The PDK used here is IHP SG13G2 with a modified .lib file: the timing, capacitance and power values were changed, while the .lef, .gds and wire RC files are unchanged. All results below are for the modified .lib, and differ from what the original PDK gives.

$ cat src/rtl/pic24_icsp_engine_pkg.sv
// Shared constants and state encoding for the PIC24/dsPIC ICSP engine.
package pic24_icsp_pkg;

  // 4-bit ICSP command codes, shifted out LSB first
  localparam logic [3:0]  ICSP_SIX            = 4'b0000;
  localparam logic [3:0]  ICSP_REGOUT         = 4'b0001;

  // Entry keys: standard ICSP and enhanced ICSP
  localparam logic [31:0] ICSP_ENTER_CODE     = 32'h4D434851;
  localparam logic [31:0] ENH_ICSP_ENTER_CODE = 32'h4D434850;

  // Entry sequence states come first, then IDLE and the command states
  typedef enum logic [3:0] {
    S_OFF, S_P6, S_PULSE, S_P18, S_KEY, S_P19, S_MCLR, S_PRE,
    S_IDLE, S_CMD, S_INSTR, S_IDLE8, S_P5, S_RD, S_GAP
  } icsp_state_e;

  function automatic int imax(input int a, input int b);
    return (a > b) ? a : b;
  endfunction

endpackage

$ cat src/rtl/pic24_icsp_engine_if.sv
// Command / response handshake bundle between the flash sequencer and the ICSP engine.
interface pic24_icsp_engine_if #(
  parameter int INSTR_W = 24,
  parameter int DATA_W  = 16
);
  logic               cmd_valid;
  logic               cmd_ready;
  logic               cmd_op;
  logic [INSTR_W-1:0] cmd_instr;
  logic               rsp_valid;
  logic               rsp_ready;
  logic [DATA_W-1:0]  rsp_data;

  modport master (
    output cmd_valid, cmd_op, cmd_instr, rsp_ready,
    input  cmd_ready, rsp_valid, rsp_data
  );

  modport slave (
    input  cmd_valid, cmd_op, cmd_instr, rsp_ready,
    output cmd_ready, rsp_valid, rsp_data
  );
endinterface

$ cat src/rtl/pic24_icsp_engine_shift.sv
// PGC generator and bit shifter: one bit = low half then high half, CLK_DIV clk each.
// PGD changes with the low half; the read sample is taken on the clk where PGC falls.
module icsp_shift_unit #(
  parameter int CLK_DIV = 4,
  parameter int SW      = 32,
  parameter int RXW     = 16,
  parameter int BW      = $clog2(SW + 1)
)(
  input  logic           clk,
  input  logic           rst,
  input  logic           start,
  input  logic [BW-1:0]  len,
  input  logic           msb_first,
  input  logic           dir,
  input  logic [SW-1:0]  tx,
  input  logic           pgd_in,
  output logic           pgc,
  output logic           pgd_out,
  output logic [RXW-1:0] rx_word,
  output logic           done
);
  localparam int DVW = (CLK_DIV > 1) ? $clog2(CLK_DIV) : 1;

  logic           act;
  logic           dir_q;
  logic [DVW-1:0] div;
  logic [BW-1:0]  cnt;
  logic [BW-1:0]  len_q;
  logic [SW-1:0]  sr;
  logic [SW-1:0]  rx;
  logic [SW-1:0]  tx_rev;
  logic [SW-1:0]  tx_load;
  logic           tick;

  // MSB-first words are bit-reversed on load so one LSB-first shifter serves both orders
  always_comb begin
    for (int i = 0; i < SW; i++) tx_rev[i] = tx[SW-1-i];
    tx_load = msb_first ? (tx_rev >> (SW - int'(len))) : tx;
  end

  assign tick    = act & (div == DVW'(CLK_DIV - 1));
  // done is combinational so the sequencer can chain the next field with no dead bit
  assign done    = tick & pgc & (cnt == BW'(1));
  assign pgd_out = act & dir_q & sr[0];
  // received bits enter at the top; realign so bit 0 is the first bit read
  assign rx_word = RXW'(rx >> (SW - int'(len_q)));

  // divider, half-period phase (= PGC), bit counter and shift registers
  always_ff @(posedge clk or posedge rst) begin
    if (rst) begin
      act   <= 1'b0;
      pgc   <= 1'b0;
      div   <= '0;
      cnt   <= '0;
      len_q <= '0;
      dir_q <= 1'b0;
      sr    <= '0;
      rx    <= '0;
    end else if (start) begin
      act   <= 1'b1;
      pgc   <= 1'b0;
      div   <= '0;
      cnt   <= len;
      len_q <= len;
      dir_q <= dir;
      sr    <= tx_load;
    end else if (act) begin
      if (tick) begin
        div <= '0;
        pgc <= ~pgc;
        if (pgc) begin
          sr  <= {1'b0, sr[SW-1:1]};
          rx  <= {pgd_in, rx[SW-1:1]};
          cnt <= cnt - BW'(1);
          if (cnt == BW'(1)) act <= 1'b0;
        end
      end else begin
        div <= div + DVW'(1);
      end
    end
  end

endmodule

$ cat src/rtl/pic24_icsp_engine.sv
// PIC24/dsPIC ICSP master: MCLR/key entry, then SIX and REGOUT commands from a
// valid/ready port, REGOUT data returned on a valid/ready response port.
module pic24_icsp_engine
  import pic24_icsp_pkg::*;
#(
  parameter int          CLK_DIV    = 4,
  parameter logic [31:0] ENTRY_KEY  = ICSP_ENTER_CODE,
  parameter int          INSTR_W    = 24,
  parameter int          DATA_W     = 16,
  parameter int          T_P6       = 6,
  parameter int          T_P18      = 2,
  parameter int          T_P4       = 2,
  parameter int          T_P5       = 1,
  parameter int          T_P19      = 8000,
  parameter int          T_P7       = 200000,
  parameter bit          AUTO_ENTER = 1'b1
)(
  input  logic                 clk,
  input  logic                 rst,
  input  logic                 enter,
  input  logic                 exit,
  pic24_icsp_engine_if.slave   bus,
  output logic                 in_icsp,
  output logic                 busy,
  output logic                 pgc,
  output logic                 pgd_out,
  output logic                 pgd_oe,
  input  logic                 pgd_in,
  output logic                 mclr_n
);
  localparam int SW = imax(32, imax(INSTR_W, DATA_W));
  localparam int BW = $clog2(SW + 1);
  localparam int DW = $clog2(imax(T_P7, T_P19) + 1);

  icsp_state_e        state, state_n;
  logic [DW-1:0]      dly, dly_ld;
  logic               dly_zero;
  logic               auto_pend;
  logic               op_q;
  logic [INSTR_W-1:0] instr_q;
  logic               pgd_s1, pgd_s2;
  logic               rsp_valid_q;
  logic [DATA_W-1:0]  rsp_data_q;
  logic               cmd_rdy, cmd_acc, rsp_load;

  logic               sh_start, sh_msb, sh_dir;
  logic [BW-1:0]      sh_len;
  logic [SW-1:0]      sh_tx;
  logic               sh_pgc, sh_pgd, sh_done;
  logic [DATA_W-1:0]  sh_rx;

  icsp_shift_unit #(.CLK_DIV(CLK_DIV), .SW(SW), .RXW(DATA_W), .BW(BW)) u_shift (
    .clk(clk), .rst(rst), .start(sh_start), .len(sh_len), .msb_first(sh_msb),
    .dir(sh_dir), .tx(sh_tx), .pgd_in(pgd_s2), .pgc(sh_pgc), .pgd_out(sh_pgd),
    .rx_word(sh_rx), .done(sh_done)
  );

  assign dly_zero = (dly == '0);
  // exit and enter both beat a pending command in IDLE
  assign cmd_rdy  = (state == S_IDLE) & ~rsp_valid_q & ~exit & ~enter;
  assign cmd_acc  = bus.cmd_valid & cmd_rdy;
  assign rsp_load = (state == S_GAP) & dly_zero & op_q;

  // next state and shift-unit launch for each field of the protocol
  always_comb begin
    state_n  = state;
    sh_start = 1'b0;
    sh_len   = '0;
    sh_msb   = 1'b0;
    sh_dir   = 1'b1;
    sh_tx    = '0;
    case (state)
      S_OFF:   if (enter | auto_pend) state_n = S_P6;
      S_P6:    if (dly_zero) state_n = S_PULSE;
      S_PULSE: if (dly_zero) state_n = S_P18;
      S_P18:   if (dly_zero) begin
                 state_n  = S_KEY;
                 sh_start = 1'b1;
                 sh_len   = BW'(32);
                 sh_msb   = 1'b1;
                 sh_tx    = SW'(ENTRY_KEY);
               end
      S_KEY:   if (sh_done) state_n = S_P19;
      S_P19:   if (dly_zero) state_n = S_MCLR;
      S_MCLR:  if (dly_zero) begin
                 state_n  = S_PRE;
                 sh_start = 1'b1;
                 sh_len   = BW'(9);
               end
      S_PRE:   if (sh_done) state_n = S_IDLE;
      S_IDLE:  if (exit) state_n = S_OFF;
               else if (enter) state_n = S_P6;
               else if (cmd_acc) begin
                 state_n  = S_CMD;
                 sh_start = 1'b1;
                 sh_len   = BW'(4);
                 sh_tx    = SW'(bus.cmd_op ? ICSP_REGOUT : ICSP_SIX);
               end
      S_CMD:   if (sh_done) begin
                 sh_start = 1'b1;
                 if (op_q) begin
                   state_n = S_IDLE8;
                   sh_len  = BW'(8);
                 end else begin
                   state_n = S_INSTR;
                   sh_len  = BW'(INSTR_W);
                   sh_tx   = SW'(instr_q);
                 end
               end
      S_INSTR: if (sh_done) state_n = S_GAP;
      S_IDLE8: if (sh_done) state_n = S_P5;
      S_P5:    if (dly_zero) begin
                 state_n  = S_RD;
                 sh_start = 1'b1;
                 sh_len   = BW'(DATA_W);
                 sh_dir   = 1'b0;
               end
      S_RD:    if (sh_done) state_n = S_GAP;
      S_GAP:   if (dly_zero) state_n = S_IDLE;
      default: state_n = S_OFF;
    endcase
  end

  // delay reload value for the state being entered (counts down to zero)
  always_comb begin
    dly_ld = '0;
    case (state_n)
      S_P6:    dly_ld = DW'(T_P6 - 1);
      S_PULSE: dly_ld = DW'(1);
      S_P18:   dly_ld = DW'(T_P18 - 1);
      S_P19:   dly_ld = DW'(T_P19 - 1);
      S_MCLR:  dly_ld = DW'(T_P7 - 1);
      S_P5:    dly_ld = DW'(T_P5 - 1);
      S_GAP:   dly_ld = DW'(T_P4 - 1);
      default: dly_ld = '0;
    endcase
  end

  // state register, delay counter, latched command, one-shot auto entry
  always_ff @(posedge clk or posedge rst) begin
    if (rst) begin
      state     <= S_OFF;
      dly       <= '0;
      auto_pend <= AUTO_ENTER;
      op_q      <= 1'b0;
      instr_q   <= '0;
    end else begin
      state     <= state_n;
      auto_pend <= 1'b0;
      if (state_n != state) dly <= dly_ld;
      else if (!dly_zero)   dly <= dly - DW'(1);
      if (cmd_acc) begin
        op_q    <= bus.cmd_op;
        instr_q <= bus.cmd_instr;
      end
    end
  end

  // two-flop synchroniser on the PGD pad
  always_ff @(posedge clk or posedge rst) begin
    if (rst) begin
      pgd_s1 <= 1'b0;
      pgd_s2 <= 1'b0;
    end else begin
      pgd_s1 <= pgd_in;
      pgd_s2 <= pgd_s1;
    end
  end

  // REGOUT result is published only once the full read and gap have completed
  always_ff @(posedge clk or posedge rst) begin
    if (rst) begin
      rsp_valid_q <= 1'b0;
      rsp_data_q  <= '0;
    end else if (rsp_load) begin
      rsp_valid_q <= 1'b1;
      rsp_data_q  <= sh_rx;
    end else if (rsp_valid_q & bus.rsp_ready) begin
      rsp_valid_q <= 1'b0;
    end
  end

  assign bus.cmd_ready = cmd_rdy;
  assign bus.rsp_valid = rsp_valid_q;
  assign bus.rsp_data  = rsp_data_q;

  assign mclr_n  = !(state inside {S_OFF, S_P6, S_P18, S_KEY, S_P19});
  assign pgd_oe  = !(state inside {S_P5, S_RD});
  assign pgd_out = pgd_oe & sh_pgd;
  assign pgc     = sh_pgc;
  assign in_icsp = state inside {S_IDLE, S_CMD, S_INSTR, S_IDLE8, S_P5, S_RD, S_GAP};
  assign busy    = !(state inside {S_OFF, S_IDLE});

endmodule
$ cat src/flat_wrapper.sv
// flat-port wrapper written by rule: the top's interface ports become plain ports
module pic24_icsp_engine_flat import pic24_icsp_pkg::*;
#(
  parameter int          CLK_DIV    = 4,
  parameter logic [31:0] ENTRY_KEY  = ICSP_ENTER_CODE,
  parameter int          INSTR_W    = 24,
  parameter int          DATA_W     = 16,
  parameter int          T_P6       = 6,
  parameter int          T_P18      = 2,
  parameter int          T_P4       = 2,
  parameter int          T_P5       = 1,
  parameter int          T_P19      = 8000,
  parameter int          T_P7       = 200000,
  parameter bit          AUTO_ENTER = 1'b1
)
  (clk, rst, enter, exit, in_icsp, busy, pgc, pgd_out, pgd_oe, pgd_in, mclr_n, bus_cmd_valid, bus_cmd_op, bus_cmd_instr, bus_rsp_ready, bus_cmd_ready, bus_rsp_valid, bus_rsp_data);
  pic24_icsp_engine_if #(.INSTR_W(INSTR_W), .DATA_W(DATA_W)) bus_i ();
  input  logic clk;
  input  logic rst;
  input  logic enter;
  input  logic exit;
  output logic in_icsp;
  output logic busy;
  output logic pgc;
  output logic pgd_out;
  output logic pgd_oe;
  input  logic pgd_in;
  output logic mclr_n;
  input wire logic [$bits(bus_i.cmd_valid)-1:0] bus_cmd_valid;
  input wire logic [$bits(bus_i.cmd_op)-1:0] bus_cmd_op;
  input wire logic [$bits(bus_i.cmd_instr)-1:0] bus_cmd_instr;
  input wire logic [$bits(bus_i.rsp_ready)-1:0] bus_rsp_ready;
  output wire logic [$bits(bus_i.cmd_ready)-1:0] bus_cmd_ready;
  output wire logic [$bits(bus_i.rsp_valid)-1:0] bus_rsp_valid;
  output wire logic [$bits(bus_i.rsp_data)-1:0] bus_rsp_data;
  assign bus_i.cmd_valid = bus_cmd_valid;
  assign bus_i.cmd_op = bus_cmd_op;
  assign bus_i.cmd_instr = bus_cmd_instr;
  assign bus_i.rsp_ready = bus_rsp_ready;
  assign bus_cmd_ready = bus_i.cmd_ready;
  assign bus_rsp_valid = bus_i.rsp_valid;
  assign bus_rsp_data = bus_i.rsp_data;
  pic24_icsp_engine #(.CLK_DIV(CLK_DIV), .ENTRY_KEY(ENTRY_KEY), .INSTR_W(INSTR_W), .DATA_W(DATA_W), .T_P6(T_P6), .T_P18(T_P18), .T_P4(T_P4), .T_P5(T_P5), .T_P19(T_P19), .T_P7(T_P7), .AUTO_ENTER(AUTO_ENTER)) u_core (.clk(clk), .rst(rst), .enter(enter), .exit(exit), .bus(bus_i), .in_icsp(in_icsp), .busy(busy), .pgc(pgc), .pgd_out(pgd_out), .pgd_oe(pgd_oe), .pgd_in(pgd_in), .mclr_n(mclr_n));
endmodule
$ cat config.mk
export PLATFORM = ihp-sg13g2
export DESIGN_NAME = pic24_icsp_engine_flat
export DESIGN_NICKNAME = d
export VERILOG_FILES = /design/src/rtl/pic24_icsp_engine_pkg.sv /design/src/rtl/pic24_icsp_engine_if.sv /design/src/rtl/pic24_icsp_engine_shift.sv /design/src/rtl/pic24_icsp_engine.sv /design/src/flat_wrapper.sv
export SDC_FILE = /design/constraint.sdc
export NUM_CORES = 1
export LEC_CHECK = 0
export ABC_CLOCK_PERIOD_IN_PS = 6900
export BUFFER_PORTS_ARGS = -buffer_cell sg13g2_buf_2
export CAP_MARGIN = 20
export CORE_MARGIN = 20
export CORE_UTILIZATION = 45
export CTS_BUF_LIST = sg13g2_buf_16
export DETAILED_ROUTE_END_ITERATION = 6
export LIB_FILES = /design/modified/sg13g2_stdcell_typ_1p20V_25C.lib
export SLEW_MARGIN = 20
export SYNTH_ARGS = -nofsm -noshare
export SYNTH_HDL_FRONTEND = slang
export SYNTH_HIERARCHICAL = 1
export SYNTH_SLANG_ARGS = --single-unit
$ cat constraint.sdc
create_clock -name clk -period 6.9 [get_ports clk]
set_clock_uncertainty 0.05 [all_clocks]
set_input_delay 0.345 -clock clk [delete_from_list [all_inputs] [get_ports clk]]
set_output_delay 0.345 -clock clk [all_outputs]
set_load 0.02 [all_outputs]
$ cat ihp-sg13g2_excerpts/config.mk
# Excerpt of ihp-sg13g2/config.mk
# The design's config.mk overrides what is set with ?=.
export DONT_USE_CELLS += \
sg13g2_lgcp_1 \
sg13g2_sighold \
sg13g2_slgcp_1 \
sg13g2_dfrbp_2
export IO_PLACER_V ?= Metal2
export IO_PLACER_H ?= Metal3
export MIN_ROUTING_LAYER    ?= Metal2
export MAX_ROUTING_LAYER    ?= Metal5
$ cat ihp-sg13g2_excerpts/tech.lef
# Excerpt of ihp-sg13g2/lef/sg13g2_tech.lef
LAYER Metal2
  TYPE ROUTING ;
  DIRECTION VERTICAL ;
  PITCH 0.48 ;
  WIDTH 0.20 ;
END Metal2
LAYER Metal3
  TYPE ROUTING ;
  DIRECTION HORIZONTAL ;
  PITCH 0.42 ;
  WIDTH 0.20 ;
END Metal3
LAYER Metal4
  TYPE ROUTING ;
  DIRECTION VERTICAL ;
  PITCH 0.48 ;
  WIDTH 0.20 ;
END Metal4
LAYER Metal5
  TYPE ROUTING ;
  DIRECTION HORIZONTAL ;
  PITCH 0.42 ;
  WIDTH 0.20 ;
END Metal5
# Excerpt of ihp-sg13g2/lef/sg13g2_stdcell.lef
SITE CoreSite
  CLASS CORE ;
  SIZE 0.48 BY 3.78 ;
END CoreSite
$ cat ihp-sg13g2_excerpts/setRC.tcl
# Excerpt of ihp-sg13g2/setRC.tcl
# Resistance in kohm and capacitance in pF, per um of wire. Final timing uses extracted values instead.
set_layer_rc -layer Metal2 -resistance 2.53519E-03 -capacitance 1.69121E-04
set_layer_rc -layer Metal3 -resistance 1.54329E-03 -capacitance 1.82832E-04
set_layer_rc -layer Metal4 -resistance 6.31424E-04 -capacitance 1.66454E-04
set_layer_rc -layer Metal5 -resistance 6.84051E-04 -capacitance 8.57431E-05
set_wire_rc -signal -resistance 2.07259E-03 -capacitance 1.73072E-04
set_wire_rc -clock -resistance 2.48603E-03 -capacitance 1.44812E-04
$ cat ihp-sg13g2_excerpts/modified/cells.lib
/* Modified .lib (not the original IHP SG13G2 values) */
/* An excerpt, not the whole library; the values are the modified ones that the flow read. Cells:
   for some kinds of gate, the type with the most instances after synthesis (run 1). It also covers
   part of the worst setup path after layout (run 1). Some of that path's arcs have their delay
   table, with only the index points near the path's slews and loads. Of an arc's conditions, only
   those that set its delay on the path are kept. Further tables are examples, with their first few
   index points only. Other cells, attributes and tables are omitted. */
/* /design/modified/sg13g2_stdcell_typ_1p20V_25C.lib (modified) */
library (sg13g2_stdcell_typ_1p20V_25C) {
  delay_model : table_lookup;
  capacitive_load_unit (1,pf);
  leakage_power_unit : "1pW";
  time_unit : "1ns";
  voltage_unit : "1V";
  nom_voltage : 1.2;
  power_lut_template (POWER_7x7ds1) {
    variable_1 : input_transition_time;
    variable_2 : total_output_net_capacitance;
  }
  lu_table_template (TIMING_DELAY_7x7ds1) {
    variable_1 : input_net_transition;
    variable_2 : total_output_net_capacitance;
  }
  power_lut_template (passive_POWER_7x1ds1) {
    variable_1 : input_transition_time;
  }
  cell (sg13g2_a21oi_1) {
    area : 9.072;
    cell_leakage_power : 207.203;
    pin (Y) {
      direction : "output";
      function : "!((A1*A2)+B1)";
      max_capacitance : 0.3;
    }
    pin (A1) {
      direction : "input";
      capacitance : 0.00253169;
    }
    pin (A2) {
      direction : "input";
      capacitance : 0.00256157;
    }
    pin (B1) {
      direction : "input";
      capacitance : 0.00241776;
    }
  }
  cell (sg13g2_a22oi_1) {
    area : 10.8486;
    pin (Y) {
      direction : "output";
      function : "!((A1*A2)+(B1*B2))";
      max_capacitance : 0.3;
      timing () {
        related_pin : "B2";
        timing_sense : negative_unate;
        timing_type : combinational;
        when : "(A1 * !A2)";
        cell_fall (TIMING_DELAY_7x7ds1) {
          index_1 ("0.174, 0.3294, 0.6408");
          index_2 ("0.001, 0.0234, 0.039");
          values ( \
            "0.0890146, 0.247832, 0.330416", \
            "0.112298, 0.315664, 0.412186", \
            "0.14484, 0.416303, 0.53963" \
          );
        }
      }
    }
    pin (A1) {
      direction : "input";
      capacitance : 0.00260703;
    }
    pin (A2) {
      direction : "input";
      capacitance : 0.00260038;
    }
    pin (B1) {
      direction : "input";
      capacitance : 0.00255181;
    }
    pin (B2) {
      direction : "input";
      capacitance : 0.00253293;
    }
  }
  cell (sg13g2_and2_1) {
    area : 9.072;
    cell_leakage_power : 187.15;
    pin (X) {
      direction : "output";
      function : "(A*B)";
      max_capacitance : 0.3;
      timing () {
        related_pin : "A";
        timing_sense : positive_unate;
        timing_type : combinational;
        cell_rise (TIMING_DELAY_7x7ds1) {
          index_1 ("0.174, 0.3294");
          index_2 ("0.001, 0.0234");
          values ( \
            "0.167455, 0.266273", \
            "0.209252, 0.312154" \
          );
        }
      }
    }
    pin (A) {
      direction : "input";
      capacitance : 0.00244086;
    }
    pin (B) {
      direction : "input";
      capacitance : 0.00243468;
    }
  }
  cell (sg13g2_buf_1) {
    area : 7.2576;
    cell_leakage_power : 175.404;
    pin (X) {
      direction : "output";
      function : "A";
      max_capacitance : 0.3;
      timing () {
        related_pin : "A";
        timing_sense : positive_unate;
        timing_type : combinational;
        cell_rise (TIMING_DELAY_7x7ds1) {
          index_1 ("0.174, 0.3294");
          index_2 ("0.039, 0.0648, 0.108");
          values ( \
            "0.295793, 0.395065, 0.560904", \
            "0.339737, 0.43856, 0.604204" \
          );
        }
      }
    }
    pin (A) {
      direction : "input";
      capacitance : 0.00219549;
    }
  }
  cell (sg13g2_dfrbpq_1) {
    area : 48.9888;
    cell_leakage_power : 985.296;
    pin (Q) {
      direction : "output";
      function : "IQ";
      max_capacitance : 0.3;
      timing () {
        related_pin : "CLK";
        timing_sense : non_unate;
        timing_type : rising_edge;
        cell_fall (TIMING_DELAY_7x7ds1) {
          index_1 ("0.0186, 0.0966");
          index_2 ("0.001, 0.0234");
          values ( \
            "0.220628, 0.299039", \
            "0.274408, 0.353" \
          );
        }
      }
    }
    pin (CLK) {
      direction : "input";
      capacitance : 0.00213265;
      internal_power () {
        rise_power (passive_POWER_7x1ds1) {
          index_1 ("0.0186, 0.0966, 0.174");
          values ( \
            "0.0117096, 0.0113001, 0.0113281" \
          );
        }
      }
    }
    pin (D) {
      direction : "input";
      capacitance : 0.00109311;
    }
    pin (RESET_B) {
      direction : "input";
      capacitance : 0.00391673;
    }
    ff (IQ,IQN) {
      clear : "RESET_B'";
      clocked_on : "CLK";
      next_state : "D";
    }
  }
  cell (sg13g2_inv_1) {
    area : 5.4432;
    cell_leakage_power : 76.8639;
    pin (Y) {
      direction : "output";
      function : "!(A)";
      max_capacitance : 0.3;
      timing () {
        related_pin : "A";
        timing_sense : negative_unate;
        timing_type : combinational;
        cell_rise (TIMING_DELAY_7x7ds1) {
          index_1 ("0.3294, 0.6408, 1.263");
          index_2 ("0.001, 0.0234");
          values ( \
            "0.07374, 0.255704", \
            "0.0906246, 0.346427", \
            "0.108596, 0.463427" \
          );
        }
      }
    }
    pin (A) {
      direction : "input";
      capacitance : 0.00246601;
    }
  }
  cell (sg13g2_mux2_1) {
    area : 18.144;
    cell_leakage_power : 421.24;
    pin (X) {
      direction : "output";
      function : "(!S*A0)+(S*A1)";
      max_capacitance : 0.3;
      timing () {
        related_pin : "A0";
        timing_sense : positive_unate;
        timing_type : combinational;
        cell_rise (TIMING_DELAY_7x7ds1) {
          index_1 ("0.174, 0.3294, 0.6408");
          index_2 ("0.001, 0.0234");
          values ( \
            "0.257994, 0.39165", \
            "0.322878, 0.4592", \
            "0.412768, 0.560672" \
          );
        }
      }
      internal_power () {
        related_pin : "S";
        rise_power (POWER_7x7ds1) {
          index_1 ("0.0186, 0.0966, 0.174");
          index_2 ("0.001, 0.0234");
          values ( \
            "0.0127982, 0.0133349", \
            "0.0126695, 0.0131789", \
            "0.0126255, 0.0130351" \
          );
        }
      }
    }
    pin (A0) {
      direction : "input";
      capacitance : 0.00214102;
    }
    pin (A1) {
      direction : "input";
      capacitance : 0.00222115;
    }
    pin (S) {
      direction : "input";
      capacitance : 0.00388874;
    }
  }
  cell (sg13g2_nand2_1) {
    area : 7.2576;
    cell_leakage_power : 113.744;
    pin (Y) {
      direction : "output";
      function : "!(A*B)";
      max_capacitance : 0.3;
      timing () {
        related_pin : "B";
        timing_sense : negative_unate;
        timing_type : combinational;
        cell_fall (TIMING_DELAY_7x7ds1) {
          index_1 ("0.0186, 0.0966");
          index_2 ("0.0648, 0.108");
          values ( \
            "0.386253, 0.61548", \
            "0.435561, 0.66482" \
          );
        }
      }
    }
    pin (A) {
      direction : "input";
      capacitance : 0.0023376;
    }
    pin (B) {
      direction : "input";
      capacitance : 0.00241228;
    }
  }
  cell (sg13g2_nor2_1) {
    area : 7.2576;
    cell_leakage_power : 190.724;
    pin (Y) {
      direction : "output";
      function : "!(A+B)";
      max_capacitance : 0.3;
    }
    pin (A) {
      direction : "input";
      capacitance : 0.00252376;
    }
    pin (B) {
      direction : "input";
      capacitance : 0.00242282;
    }
  }
  cell (sg13g2_nor3_2) {
    area : 16.3296;
    pin (Y) {
      direction : "output";
      function : "!(A+B+C)";
      max_capacitance : 0.6;
      timing () {
        related_pin : "C";
        timing_sense : negative_unate;
        timing_type : combinational;
        cell_fall (TIMING_DELAY_7x7ds1) {
          index_1 ("0.0966, 0.174, 0.3294");
          index_2 ("0.001, 0.0468");
          values ( \
            "0.0555398, 0.15547", \
            "0.06962, 0.199932", \
            "0.0866804, 0.266426" \
          );
        }
      }
    }
    pin (A) {
      direction : "input";
      capacitance : 0.00478054;
    }
    pin (B) {
      direction : "input";
      capacitance : 0.00477399;
    }
    pin (C) {
      direction : "input";
      capacitance : 0.00462464;
    }
  }
  cell (sg13g2_o21ai_1) {
    area : 9.072;
    cell_leakage_power : 158.3;
    pin (Y) {
      direction : "output";
      function : "!((A1+A2)*B1)";
      max_capacitance : 0.3;
      timing () {
        related_pin : "A2";
        timing_sense : negative_unate;
        timing_type : combinational;
        cell_rise (TIMING_DELAY_7x7ds1) {
          index_1 ("0.174, 0.3294");
          index_2 ("0.001, 0.0234");
          values ( \
            "0.182351, 0.481816", \
            "0.232388, 0.590507" \
          );
        }
      }
      internal_power () {
        related_pin : "B1";
        rise_power (POWER_7x7ds1) {
          index_1 ("0.0186, 0.0966, 0.174");
          index_2 ("0.001, 0.0234");
          values ( \
            "0.00201958, 0.00263202", \
            "0.00183669, 0.00235055", \
            "0.00201351, 0.00217805" \
          );
        }
      }
    }
    pin (A1) {
      direction : "input";
      capacitance : 0.00337155;
    }
    pin (A2) {
      direction : "input";
      capacitance : 0.0033406;
    }
    pin (B1) {
      direction : "input";
      capacitance : 0.00320963;
    }
  }
  cell (sg13g2_or3_1) {
    area : 12.7008;
    cell_leakage_power : 251.161;
    pin (X) {
      direction : "output";
      function : "(A+B+C)";
      max_capacitance : 0.3;
      timing () {
        related_pin : "A";
        timing_sense : positive_unate;
        timing_type : combinational;
        cell_rise (TIMING_DELAY_7x7ds1) {
          index_1 ("0.0186, 0.0966, 0.174");
          index_2 ("0.001, 0.0234, 0.039");
          values ( \
            "0.112328, 0.230023, 0.306078", \
            "0.183469, 0.30185, 0.377836", \
            "0.231836, 0.352117, 0.428037" \
          );
        }
      }
    }
    pin (A) {
      direction : "input";
      capacitance : 0.00186785;
    }
    pin (B) {
      direction : "input";
      capacitance : 0.00181989;
    }
    pin (C) {
      direction : "input";
      capacitance : 0.00173022;
    }
  }
  cell (sg13g2_tiehi) {
    area : 7.2576;
    cell_leakage_power : 65.034;
    pin (L_HI) {
      direction : "output";
      function : "1";
    }
  }
  cell (sg13g2_xnor2_1) {
    area : 14.5152;
    cell_leakage_power : 253.197;
    pin (Y) {
      direction : "output";
      function : "!(A^B)";
      max_capacitance : 0.3;
      timing () {
        related_pin : "B";
        timing_sense : positive_unate;
        timing_type : combinational;
        when : "A";
        cell_fall (TIMING_DELAY_7x7ds1) {
          index_1 ("0.0966, 0.174");
          index_2 ("0.0234, 0.039");
          values ( \
            "0.355718, 0.470633", \
            "0.395222, 0.510098" \
          );
        }
      }
    }
    pin (A) {
      direction : "input";
      capacitance : 0.00517205;
    }
    pin (B) {
      direction : "input";
      capacitance : 0.00468125;
    }
  }
}
(results with the modified .lib)
Use of the excerpt's cells after synthesis (run 1)
{"lib_cell": "mux2_1", "n": 161, "total_area_um2": 2921.2}
{"lib_cell": "dfrbpq_1", "n": 148, "total_area_um2": 7250.3}
{"lib_cell": "o21ai_1", "n": 115, "total_area_um2": 1043.3}
{"lib_cell": "nand2_1", "n": 81, "total_area_um2": 587.9}
{"lib_cell": "nor2_1", "n": 69, "total_area_um2": 500.8}
{"lib_cell": "a21oi_1", "n": 64, "total_area_um2": 580.6}
{"lib_cell": "buf_1", "n": 62, "total_area_um2": 450.0}
{"lib_cell": "and2_1", "n": 47, "total_area_um2": 426.4}
{"lib_cell": "a22oi_1", "n": 45, "total_area_um2": 488.2}
{"lib_cell": "inv_1", "n": 43, "total_area_um2": 234.1}
{"lib_cell": "xnor2_1", "n": 23, "total_area_um2": 333.8}
{"lib_cell": "or3_1", "n": 8, "total_area_um2": 101.6}
{"lib_cell": "nor3_2", "n": 3, "total_area_um2": 49.0}
{"lib_cell": "tiehi", "n": 1, "total_area_um2": 7.3}
{"lib_cell": "other types (24)", "n": 395, "total_area_um2": 5740.8}
{"lib_cell": "total", "n": 1265, "total_area_um2": 20715.1}

Cell delays on the worst setup path of the routed design (run 1)
Extracted parasitics: loads include the wires, and delays are computed at the effective capacitance, not at the whole load.
{"block": "layout_launch", "kind": "register -> register", "launch_clk_at_ns": 0.4186}
{"lib_cell": "dfrbpq_1", "arc": "CLK -> Q", "edge_in_out": "rise -> fall", "wire_delay_in_ns": 0.0000, "input_transition_ns": 0.0290, "fanout": 4, "output_load_pF": 0.0138, "cell_delay_ns": 0.2726}
{"lib_cell": "nand2b_1", "arc": "A_N -> Y", "edge_in_out": "fall -> fall", "wire_delay_in_ns": 0.0002, "input_transition_ns": 0.0722, "fanout": 3, "output_load_pF": 0.0246, "cell_delay_ns": 0.2416}
{"lib_cell": "nor4_1", "arc": "D -> Y", "edge_in_out": "fall -> rise", "wire_delay_in_ns": 0.0003, "input_transition_ns": 0.1958, "fanout": 2, "output_load_pF": 0.0075, "cell_delay_ns": 0.2567}
{"lib_cell": "and2_1", "arc": "A -> X", "edge_in_out": "rise -> rise", "wire_delay_in_ns": 0.0001, "input_transition_ns": 0.2616, "fanout": 2, "output_load_pF": 0.0066, "cell_delay_ns": 0.2164}
{"lib_cell": "nand2_1", "arc": "B -> Y", "edge_in_out": "rise -> fall", "wire_delay_in_ns": 0.0000, "input_transition_ns": 0.0653, "fanout": 8, "output_load_pF": 0.0650, "cell_delay_ns": 0.4153}
{"lib_cell": "inv_1", "arc": "A -> Y", "edge_in_out": "fall -> rise", "wire_delay_in_ns": 0.0016, "input_transition_ns": 0.4795, "fanout": 4, "output_load_pF": 0.0142, "cell_delay_ns": 0.2098}
{"lib_cell": "buf_1", "arc": "A -> X", "edge_in_out": "rise -> rise", "wire_delay_in_ns": 0.0001, "input_transition_ns": 0.1816, "fanout": 8, "output_load_pF": 0.0401, "cell_delay_ns": 0.3016}
{"lib_cell": "buf_1", "arc": "A -> X", "edge_in_out": "rise -> rise", "wire_delay_in_ns": 0.0002, "input_transition_ns": 0.2333, "fanout": 8, "output_load_pF": 0.0401, "cell_delay_ns": 0.3162}
{"lib_cell": "nor3_2", "arc": "C -> Y", "edge_in_out": "rise -> fall", "wire_delay_in_ns": 0.0006, "input_transition_ns": 0.2332, "fanout": 5, "output_load_pF": 0.0199, "cell_delay_ns": 0.1376}
{"lib_cell": "xnor2_1", "arc": "B -> Y", "edge_in_out": "fall -> fall", "wire_delay_in_ns": 0.0002, "input_transition_ns": 0.0979, "fanout": 5, "output_load_pF": 0.0245, "cell_delay_ns": 0.3643}
{"lib_cell": "buf_1", "arc": "A -> X", "edge_in_out": "fall -> fall", "wire_delay_in_ns": 0.0006, "input_transition_ns": 0.3064, "fanout": 8, "output_load_pF": 0.0373, "cell_delay_ns": 0.3049}
{"lib_cell": "nor2_1", "arc": "A -> Y", "edge_in_out": "fall -> rise", "wire_delay_in_ns": 0.0004, "input_transition_ns": 0.1695, "fanout": 5, "output_load_pF": 0.0272, "cell_delay_ns": 0.3218}
{"lib_cell": "a22oi_1", "arc": "B2 -> Y", "edge_in_out": "rise -> fall", "wire_delay_in_ns": 0.0002, "input_transition_ns": 0.3297, "fanout": 2, "output_load_pF": 0.0134, "cell_delay_ns": 0.2244}
{"lib_cell": "o21ai_1", "arc": "A2 -> Y", "edge_in_out": "fall -> rise", "wire_delay_in_ns": 0.0002, "input_transition_ns": 0.1861, "fanout": 1, "output_load_pF": 0.0083, "cell_delay_ns": 0.2848}
{"lib_cell": "mux2_1", "arc": "A0 -> X", "edge_in_out": "rise -> rise", "wire_delay_in_ns": 0.0001, "input_transition_ns": 0.2252, "fanout": 1, "output_load_pF": 0.0015, "cell_delay_ns": 0.2826}
{"block": "layout_path_end", "arrival_ns": 4.5739, "required_ns": 7.0819, "setup_slack_ns": 2.5080}

(results with the modified .lib)
==> results of run 1 <==
flip-flops by register name, indices dropped and copies added (netlist names), 2 cells and up:
name / flops
u_core/bus.rsp_data: 16
u_core/dly: 18
u_core/instr_q: 24
u_core/state: 4
u_core/u_shift/cnt: 6
u_core/u_shift/div: 2
u_core/u_shift/len_q: 6
u_core/u_shift/rx: 32
u_core/u_shift/sr: 32
through the flow:
| step | power, mW | hold slack [ns] | utilization [%] | std cells |
|---|---|---|---|---|
| 6_report | 3.65 | 0.147 | 51.9 | 1414 |
| 5_1_grt | 3.75 | 0.0980 | 51.9 | 1414 |
| 4_1_cts | 3.65 | 0.112 | 51.9 | 1414 |
| 3_5_place_dp | 1.95 | 0.222 | 46.8 | 1352 |
| 3_3_place_gp | 1.94 | 0.217 | 46.8 | 1352 |
| 2_1_floorplan | 1.86 | 0.214 | - | 1282 |
cells in the final DEF, fill, tap and decap left out, types with 27 or more instances in the layout:
cell	synthesis	layout
mux2_1	161	161
dfrbpq_1	148	148
buf_1	62	136
o21ai_1	115	115
nand2_1	81	81
nor2_1	69	69
a21oi_1	64	64
inv_1	43	55
buf_2	43	55
buf_16	1	49
mux4_1	49	49
and2_1	47	47
a22oi_1	45	45
nand3_1	41	41
a21o_1	37	37
nor2b_1	35	35
nor3_1	34	34
a221oi_1	33	33
nand2b_1	27	27
cells by family (layout without fill, tap and decap cells):
| group | after synthesis | count (layout) | share of synthesized area (%) |
|---|---|---|---|
| xor+xnor | 30 | 30 | 2.10 |
| mux | 211 | 211 | 23.2 |
| flops | 148 | 148 | 35.0 |
| other cells | 2 | 19 | 0.0701 |
| simple gates | 416 | 416 | 18.3 |
| buf+inv | 164 | 296 | 6.59 |
| compound gates | 294 | 294 | 14.8 |
area by class of cell:
class	instances	area, sq um	share of cell area [%]
flip-flops and latches	148	7250	30.9
tie cells	19	138	0.587
inverters	43	234	0.996
multi-input cells	951	12100	51.4
repair buffers	192	1500	6.39
clock buffers	49	2220	9.46
clock inverters	12	65.3	0.278
worst reg2reg max path, delay by kind of cell, from the launching register on:
kind            cells  stage delay [ns]
flops               1             0.27
simple gates        6             1.60
mux                 1             0.28
compound gates      2             0.50
buf+inv             4             1.14
xor+xnor            1             0.36
per-layer routing:
layer / share of wire [%] / GRT usage (%) / wire, um
Metal4: 6.7 / 0.435 / 2960
Metal5: 0.11 / 0.0212 / 47
Metal3: 40 / 12.8 / 17900
Metal2: 53 / 24.1 / 23400
power by group through the flow:
stage               clock network (mW)  registers, mW  logic (mW)
finish                            1.70           1.47       0.472
global route                      1.76           1.49       0.510
CTS                               1.71           1.47       0.470
detailed placement                   0           1.48       0.468
global placement                     0           1.48       0.462
floorplan                            0           1.46       0.405
final timing paths:
check	to	cells after the start	slack (ns)
max reg2reg	u_core/u_shift/sr[22]	14	2.51
min in group asynchronous	u_core/dly[12]	2	0.32
max	u_core/u_shift/sr[22]	14	2.51
max in group asynchronous	u_core/u_shift/sr[20]	5	5.33
min	u_core/bus.rsp_valid	3	0.15
min reg2reg	u_core/pgd_s2	0	0.23
==> results.txt, run 1 <==
outcome: finished, violations left
failing checks: max-fanout violations
Longest Clk Path Bufs: 3
PwrDens: 155 nW/um^2
cell family contributing the most delay on the critical path: simple AND/OR/NAND/NOR gates
CP arrival: 4.57 ns
YS warnings: 5
count of pins over their slew limit: 0
vias in the first global route: 10100
Crit. End Element: flop
Worst EP required: 7.08 ns
Internal: 3.06 mW
Rel. slew slack: 60.0%
Distinct cells, synth: 38
global-route usage over all layers: 8.99%
Tightest Hold Check Type: input port to flop
Static Leak: 1870 nW
DRT Pass-1 Iters: 5
Tap Count: 0
CP cell instances: nand2b_1 -> nor4_1 -> and2_1 -> nand2_1 -> inv_1 -> buf_1 -> buf_1 -> nor3_2 -> xnor2_1 -> buf_1 -> nor2_1 -> a22oi_1 -> o21ai_1 -> mux2_1
syn avg cell area: 16.4 sq um
Yosys reg bits: 148
Fmax achieved: 228 MHz
clock-pin slew on the worst setup and hold paths: 0.03 ns
post-synthesis cell count: 1265
via count: 10400
CP max FO: 8
Avg WL per Cell: 31.3 um
CP peak stage delay: 0.42 ns
total global routing overflow: 0
largest net degree at the start of global routing: 47
CTS tree: done
Cell Area, Synth: 20700 sq um
HP Start: bus_rsp_ready
Core Area: 45300 sq um
Final Critical Period: 4.39 ns
Post-DP Area: 21200 sq um
actual slew at the worst max-slew pin: 1.00 ns
area leader, netlist: dfrbpq_1
max-fanout violation count: 1
Post-CTS Resized: 0
# DRC: 0
top-count cell post-synth: mux2_1
ratio of cells with drive above 1 in the final layout: 8.27%
GPL Wtd Cong: 0.529
clock latency on the worst-skew pair: 0.42 ns
Final period util: 63.7%
P_sw: 0.583 mW
R2R Path Start: u_core/state[2]
RSZ-0062 raised after global routing: no
H-tree levels: 5
DR iter-0 viols: 755
fillers: 2555
Root Buffer: buf_16
net count reported at finish: 1436
Routed WL: 44300 um
CP startpoint: u_core/state[2]
top_reg_cell synth: dfrbpq_1
FP Rows: 56
via/cell ratio: 7.34
Die Height: 255 um
Die ar.: 64800 sq um
Post-synth top cells: 161 x mux2_1, 148 x dfrbpq_1, 115 x o21ai_1
Comb pwr share: 12.9%
Layout area overhead: 13.4%
die span in x: 255 um
Startpoint Class: flop
sequential share of the synthesized area: 35.0%
Port Buffers: 55
first-pass GRT wire length: 69800 um
Critical Path Slowest Stage Cell: nand2_1
Setup Buffers After CTS: 0
setup TNS: 0 ns
Clock Sinks: 148
Clk network pwr share: 46.7%
cell mode on critical path: buf_1
initial core utilization: 45.7%
initial antenna violation count: 0
Yosys top cell area share: 35.0%
Setup CP Type: flop to flop
peak supply drop: 6.20 mV
Final Cell Area: 23500 sq um
Antenna diodes: 0
crit path buf inv count: 4
Post-DP HPWL: 34200 um
I/O Pins: 56
Fin. Hold Viols: 0
DP Worst Slack: 2.63 ns
CTS Buf Count: 49
post-cts hold buffer count: 1
Seq pwr share: 40.4%
final setup margin: 2.51 ns
max cap viols: 0
Final setup viols: 0
top cells by area, synth: dfrbpq_1 35%, mux2_1 14%, mux4_1 9.0%
ANT nets after route: 0
Switching Fraction: 16.0%
Power figures use the tool's default switching activity.
==> run 2, diff against run 1 <==
--- a/config.mk
+++ b/config.mk
@@ -5,7 +5,7 @@
 export SDC_FILE = /design/constraint.sdc
 export NUM_CORES = 1
 export LEC_CHECK = 0
-export ABC_CLOCK_PERIOD_IN_PS = 6900
+export ABC_CLOCK_PERIOD_IN_PS = 4300
 export BUFFER_PORTS_ARGS = -buffer_cell sg13g2_buf_2
 export CAP_MARGIN = 20
 export CORE_MARGIN = 20
==> constraint.sdc (replaced) <==
create_clock -name clk -period 4.3 [get_ports clk]
set_clock_uncertainty 0.05 [all_clocks]
set_input_delay 0.215 -clock clk [delete_from_list [all_inputs] [get_ports clk]]
set_output_delay 0.215 -clock clk [all_outputs]
set_load 0.02 [all_outputs]
(results with the modified .lib)
==> results.txt, run 2 (synthesized netlist as in run 1, its figures left out) <==
outcome: finished, violations left (unchanged)
failing checks: max-fanout violations (unchanged)
Final setup viols: 0 (unchanged)
Port Buffers: 55 (unchanged)
Worst EP required: 4.48 ns (was 7.08 ns)
largest net degree at the start of global routing: 47 (unchanged)
Tightest Hold Check Type: input port to flop (unchanged)
Seq pwr share: 40.4% (about the same)
Final period util: 90.8% (was 63.7%)
Startpoint Class: flop (unchanged)
most frequent cells in the layout: 161 x mux2_1, 152 x buf_1, 148 x dfrbpq_1 (was 161 x mux2_1, 148 x dfrbpq_1, 136 x buf_1)
peak supply drop: 5.77 mV (was 6.20 mV)
first-pass GRT wire length: 70000 um (was 69800 um)
Clock Sinks: 148 (unchanged)
Finished Layout Cells: 1440 (was 1414)
Comb pwr share: 13.1% (was 12.9%)
GPL Wtd Cong: 0.546 (was 0.529)
CTS tree: done (unchanged)
Fin. Hold Viols: 0 (unchanged)
Tap Count: 0 (unchanged)
FP Rows: 56 (unchanged)
I/O Pins: 56 (unchanged)
max-fanout violation count: 1 (unchanged)
Core Area: 45300 sq um (unchanged)
vias in the first global route: 10100 (about the same)
commonest non-fill, non-tap cell in the layout: mux2_1 (unchanged)
Layout area overhead: 14.6% (was 13.4%)
initial antenna violation count: 0 (unchanged)
DP Worst Slack: 0.314 ns (was 2.63 ns)
Final Critical Period: 3.90 ns (was 4.39 ns)
Post-DP Area: 21300 sq um (was 21200 sq um)
via/cell ratio: 7.29 (was 7.34)
placed insts: 1367 (was 1352)
Die Height: 255 um (unchanged)
Die ar.: 64800 sq um (unchanged)
Internal: 4.92 mW (was 3.06 mW)
max cap viols: 0 (unchanged)
die span in x: 255 um (unchanged)
Switching Fraction: 16.0% (about the same)
CP arrival: 4.09 ns (was 4.57 ns)
# DRC: 0 (unchanged)
top flop regs: u_core/u_shift/rx: 32 flops, u_core/u_shift/sr: 32 flops, u_core/instr_q: 24 flops (unchanged)
Root Buffer: buf_16 (unchanged)
PwrDens: 247 nW/um^2 (was 155 nW/um^2)
initial core utilization: 45.7% (unchanged)
H-tree levels: 5 (unchanged)
DRT Pass-1 Iters: 7 (was 5)
clock latency on the worst-skew pair: 0.42 ns (about the same)
ANT nets after route: 0 (unchanged)
Antenna diodes: 0 (unchanged)
clock-pin slew on the worst setup and hold paths: 0.03 ns (about the same)
Routed WL: 45000 um (was 44300 um)
via count: 10500 (was 10400)
CP max FO: 8 (unchanged)
Longest Clk Path Bufs: 3 (unchanged)
final setup margin: 0.396 ns (was 2.51 ns)
global-route usage over all layers: 9.06% (was 8.99%)
actual slew at the worst max-slew pin: 0.916 ns (was 1.00 ns)
setup TNS: 0 ns (unchanged)
DR iter-0 viols: 1025 (was 755)
Final Cell Area: 23700 sq um (was 23500 sq um)
P_sw: 0.935 mW (was 0.583 mW)
total global routing overflow: 0 (unchanged)
Clk network pwr share: 46.5% (was 46.7%)
Fmax achieved: 256 MHz (was 228 MHz)
Setup CP Type: flop to flop (unchanged)
Crit. End Element: flop (unchanged)
Rel. slew slack: 63.4% (was 60.0%)
net count reported at finish: 1462 (was 1436)
CTS Buf Count: 49 (unchanged)
Static Leak: 1870 nW (about the same)
count of pins over their slew limit: 0 (unchanged)
Post-DP HPWL: 34700 um (was 34200 um)
Avg WL per Cell: 31.3 um (about the same)
ratio of cells with drive above 1 in the final layout: 8.96% (was 8.27%)
RSZ-0062 raised after global routing: no (unchanged)
==> run 2: cell types whose count changed in the layout (fill, tap and decap cells not counted) <==
cell / change
or2_1: -1
and3_1: -1
dlygate4sd3_1: +1
buf_1: +16
buf_2: +7
nor3_1: -1
buf_4: +1
and3_2: +1
nor3_2: +1
buf_8: +1
or2_2: +1
==> run 2: metal layers <==
layer	up-vias	part of all wire [%]	wire length, um	track usage, %
Metal5	-	0.11	51	0
Metal1	5092	-	-	-
Metal3	525	41	18500	13.0
Metal2	4872	51	23000	23.9
Metal4	8	7.7	3440	0.535
==> run 2: through the flow <==
| stage | power (mW) | util, % | hold WS, ns |
|---|---|---|---|
| after CTS | 5.87 | 52.2 | 0.0330 |
| after detailed placement | 3.13 | 47.0 | 0.224 |
| after floorplan | 2.99 | - | 0.211 |
| final | 5.85 | 52.4 | 0.0648 |
| after global routing | 6.02 | 52.4 | 0.0338 |
| after global placement | 3.13 | 47.0 | 0.228 |
==> run 2: worst max-delay path: stages (launching register included) <==
cell and delay (ns):
dfrbpq_1 0.29, nor3_1 0.32, and3_2 0.40, nand2_1 0.28, nor2_1 0.19, nand3_1 0.16
o21ai_1 0.26, buf_1 0.33, xnor2_1 0.28, buf_1 0.30, buf_1 0.24, a22oi_1 0.17
o21ai_1 0.25, nor2b_1 0.19
==> run 2: power groups by stage <==
stage | Combinational [mW] | Sequential (mW) | Clock (mW)
2_1_floorplan | 0.650 | 2.34 | 0
6_report | 0.769 | 2.36 | 2.72
3_3_place_gp | 0.750 | 2.37 | 0
5_1_grt | 0.835 | 2.38 | 2.81
3_5_place_dp | 0.753 | 2.38 | 0
4_1_cts | 0.763 | 2.36 | 2.74
==> run 2: cell type report <==
cell class	count	area [sq um]
multi-input cells	951	12100
inverters	43	234
tie cells	19	138
clock inverters	12	65.3
clock buffers	49	2220
repair buffers	218	1740
flip-flops and latches	148	7250
fillers	2516	21600
==> run 2: worst paths after layout <==
| kind | cells after the start | slack (ns) | to | startpoint |
|---|---|---|---|---|
| hold / removal | 3 | 0.06 | u_core/op_q | bus_cmd_op |
| min in group asynchronous | 2 | 0.19 | u_core/u_shift/sr[10] | rst |
| max in group asynchronous | 5 | 2.95 | u_core/bus.rsp_data[5] | rst |
| setup / recovery | 13 | 0.40 | u_core/u_shift/sr[17] | u_core/dly[13] |
| setup reg to reg | 13 | 0.40 | u_core/u_shift/sr[17] | u_core/dly[13] |
| hold reg to reg | 0 | 0.24 | u_core/pgd_s2 | u_core/pgd_s1 |
==> run 2: what timing repair did <==
action,4_1_cts,5_1_grt
endpoints found under the hold margin,2,0
gates resized for setup,0,3
hold buffers,2,0
setup endpoints to repair,0,20
setup buffers,0,10
==> run 3, diff against run 2 <==
--- a/config.mk
+++ b/config.mk
@@ -6,12 +6,12 @@
 export NUM_CORES = 1
 export LEC_CHECK = 0
 export ABC_CLOCK_PERIOD_IN_PS = 4300
-export BUFFER_PORTS_ARGS = -buffer_cell sg13g2_buf_2
 export CAP_MARGIN = 20
 export CORE_MARGIN = 20
 export CORE_UTILIZATION = 45
 export CTS_BUF_LIST = sg13g2_buf_16
 export DETAILED_ROUTE_END_ITERATION = 6
+export DONT_BUFFER_PORTS = 1
 export LIB_FILES = /design/modified/sg13g2_stdcell_typ_1p20V_25C.lib
 export SLEW_MARGIN = 20
 export SYNTH_ARGS = -nofsm -noshare
(results with the modified .lib)
==> results.txt, run 3 (synthesized netlist as in run 1, its figures left out) <==
Layout area overhead: 13.9% (was 14.6%)
outcome: finished, violations left (unchanged)
DR iter-0 viols: 839 (was 1025)
CP arrival: 4.14 ns (was 4.09 ns)
Static Leak: 1880 nW (was 1870 nW)
total global routing overflow: 0 (unchanged)
die span in x: 255 um (unchanged)
failing checks: max-fanout violations (unchanged)
Core Area: 45300 sq um (unchanged)
CP peak stage delay: 0.52 ns (was 0.40 ns)
vias in the first global route: 10100 (about the same)
setup TNS: 0 ns (unchanged)
Startpoint Class: flop (unchanged)
Die Height: 255 um (unchanged)
global-route usage over all layers: 8.92% (was 9.06%)
PwrDens: 248 nW/um^2 (was 247 nW/um^2)
Port Buffers: 0 (was 55)
Fmax achieved: 252 MHz (was 256 MHz)
clock latency on the worst-skew pair: 0.41 ns (was 0.42 ns)
Routed WL: 44400 um (was 45000 um)
Setup CP Type: flop to flop (unchanged)
ANT nets after route: 0 (unchanged)
final core utilization: 52.1% (was 52.4%)
Tightest Hold Check Type: input port to asynchronous set/reset pin (was input port to flop)
busiest grt layer: Metal2 (unchanged)
ratio of cells with drive above 1 in the final layout: 5.20% (was 8.96%)
Tap Count: 0 (unchanged)
I/O Pins: 56 (unchanged)
initial core utilization: 45.7% (unchanged)
Crit. End Element: flop (unchanged)
commonest non-fill, non-tap cell in the layout: mux2_1 (unchanged)
Design Power: 5.85 mW (about the same)
Final period util: 92.4% (was 90.8%)
DRT Pass-1 Iters: 5 (was 7)
most frequent cells in the layout: 161 x mux2_1, 148 x dfrbpq_1, 147 x buf_1 (was 161 x mux2_1, 152 x buf_1, 148 x dfrbpq_1)
GRT Metal3 Usage: 12.8% (was 13.0%)
H-tree levels: 5 (unchanged)
count of pins over their slew limit: 0 (unchanged)
max-fanout violation count: 1 (unchanged)
clock-pin slew on the worst setup and hold paths: 0.03 ns (about the same)
CP max FO: 8 (unchanged)
Die ar.: 64800 sq um (unchanged)
net count reported at finish: 1426 (was 1462)
CTS tree: done (unchanged)
Avg WL per Cell: 31.6 um (was 31.3 um)
Post-DP HPWL: 34100 um (was 34700 um)
Fin. Hold Viols: 0 (unchanged)
GPL Wtd Cong: 0.572 (was 0.546)
Reg area: 7250 sq um (unchanged)
Antenna diodes: 0 (unchanged)
Longest Clk Path Bufs: 3 (unchanged)
FP Rows: 56 (unchanged)
top flop regs: u_core/u_shift/rx: 32 flops, u_core/u_shift/sr: 32 flops, u_core/instr_q: 24 flops (unchanged)
via/cell ratio: 7.37 (was 7.29)
initial antenna violation count: 0 (unchanged)
Rel. slew slack: 58.2% (was 63.4%)
largest net degree at the start of global routing: 47 (unchanged)
Worst EP required: 4.47 ns (was 4.48 ns)
via count: 10400 (was 10500)
Clock Sinks: 148 (unchanged)
actual slew at the worst max-slew pin: 1.05 ns (was 0.916 ns)
CTS Buf Count: 49 (unchanged)
RSZ-0062 raised after global routing: no (unchanged)
first-pass GRT wire length: 69200 um (was 70000 um)
fillers: 2493 (was 2516)
Global Route Metal2 Usage: 23.8% (was 23.9%)
footprint of the multi-input gates: 12100 sq um (about the same)
Critical Path Slowest Stage Cell: o21ai_1 (was and3_2)
CP cell instances: nor3_1 -> and3_1 -> nand2_1 -> nor4_2 -> buf_1 -> buf_1 -> inv_1 -> a21oi_1 -> o21ai_1 -> a22oi_1 -> o21ai_1 (was nor3_1 -> and3_2 -> nand2_1 -> nor2_1 -> nand3_1 -> o21ai_1 -> buf_1 -> xnor2_1 -> buf_1 -> buf_1 -> a22oi_1 -> o21ai_1 -> nor2b_1)
Final setup viols: 0 (unchanged)
max cap viols: 0 (unchanged)
# DRC: 0 (unchanged)
Root Buffer: buf_16 (unchanged)
peak supply drop: 5.68 mV (was 5.77 mV)
Final Critical Period: 3.97 ns (was 3.90 ns)
GR Layer Usage Metal4: 0.368% (was 0.535%)
[run 3: path summary, 6_finish.rpt]
check	start	endpoint	slack, ns	cells past startpoint
min	rst	u_core/dly[12]	0.13	1
min in group clk	enter	u_core/state[0]	0.17	4
max reg2reg	u_core/dly[13]	u_core/u_shift/sr[19]	0.33	11
min reg2reg	u_core/pgd_s1	u_core/pgd_s2	0.24	0
max	u_core/dly[13]	u_core/u_shift/sr[19]	0.33	11
max in group asynchronous	rst	u_core/u_shift/sr[21]	2.94	4
[run 3: per-layer routing]
layer | share of wire, % | wire (um)
Metal5 | 0.12 | 55
Metal3 | 41 | 18100
Metal2 | 52 | 23000
Metal4 | 7.0 | 3120
[run 3: worst max-delay path, delay by kind of cell, from the launching register on]
| kind | cells | cell delay, ns |
|---|---|---|
| and+or+nand+nor | 4 | 1.41 |
| AOI/OAI and AO/OA | 4 | 1.31 |
| buffers and inverters | 3 | 0.70 |
| DFF | 1 | 0.28 |
[run 3: layout make-up]
type / instances / area share, %
sequential: 148 / 30.7
clock buffer: 49 / 9.42
clock inverter: 12 / 0.277
tie: 19 / 0.584
multi-input combinational: 951 / 51.3
inverter: 43 / 0.992
timing repair buffer: 182 / 6.70
[run 3: power by group]
| group | switching (mW) | internal [mW] | total (mW) |
|---|---|---|---|
| clock network | 0.558 | 2.16 | 2.72 |
| logic | 0.273 | 0.489 | 0.762 |
| registers | 0.0969 | 2.27 | 2.36 |
[run 3: metrics by stage]
| stage | std cells | cell area (sq um) | hold WS [ns] | worst slack, ns |
|---|---|---|---|---|
| 6_report | 1404 | 23600 | 0.133 | 0.326 |
| 3_3_place_gp | 1312 | 20800 | 0.212 | 0.423 |
| 3_5_place_dp | 1312 | 20800 | 0.212 | 0.152 |
| 5_1_grt | 1404 | 23600 | 0.153 | 0.0418 |
| 4_1_cts | 1400 | 23500 | 0.135 | 0.0982 |
| 2_1_floorplan | 1282 | 20800 | 0.211 | 0.492 |
[run 3: timing repair]
action / CTS / global route
endpoints found under the setup margin: 0 / 31
resized for setup: 0 / 3
hold endpoints to repair: 27 / 0
hold buffers: 27 / 0
setup buffers: 0 / 4
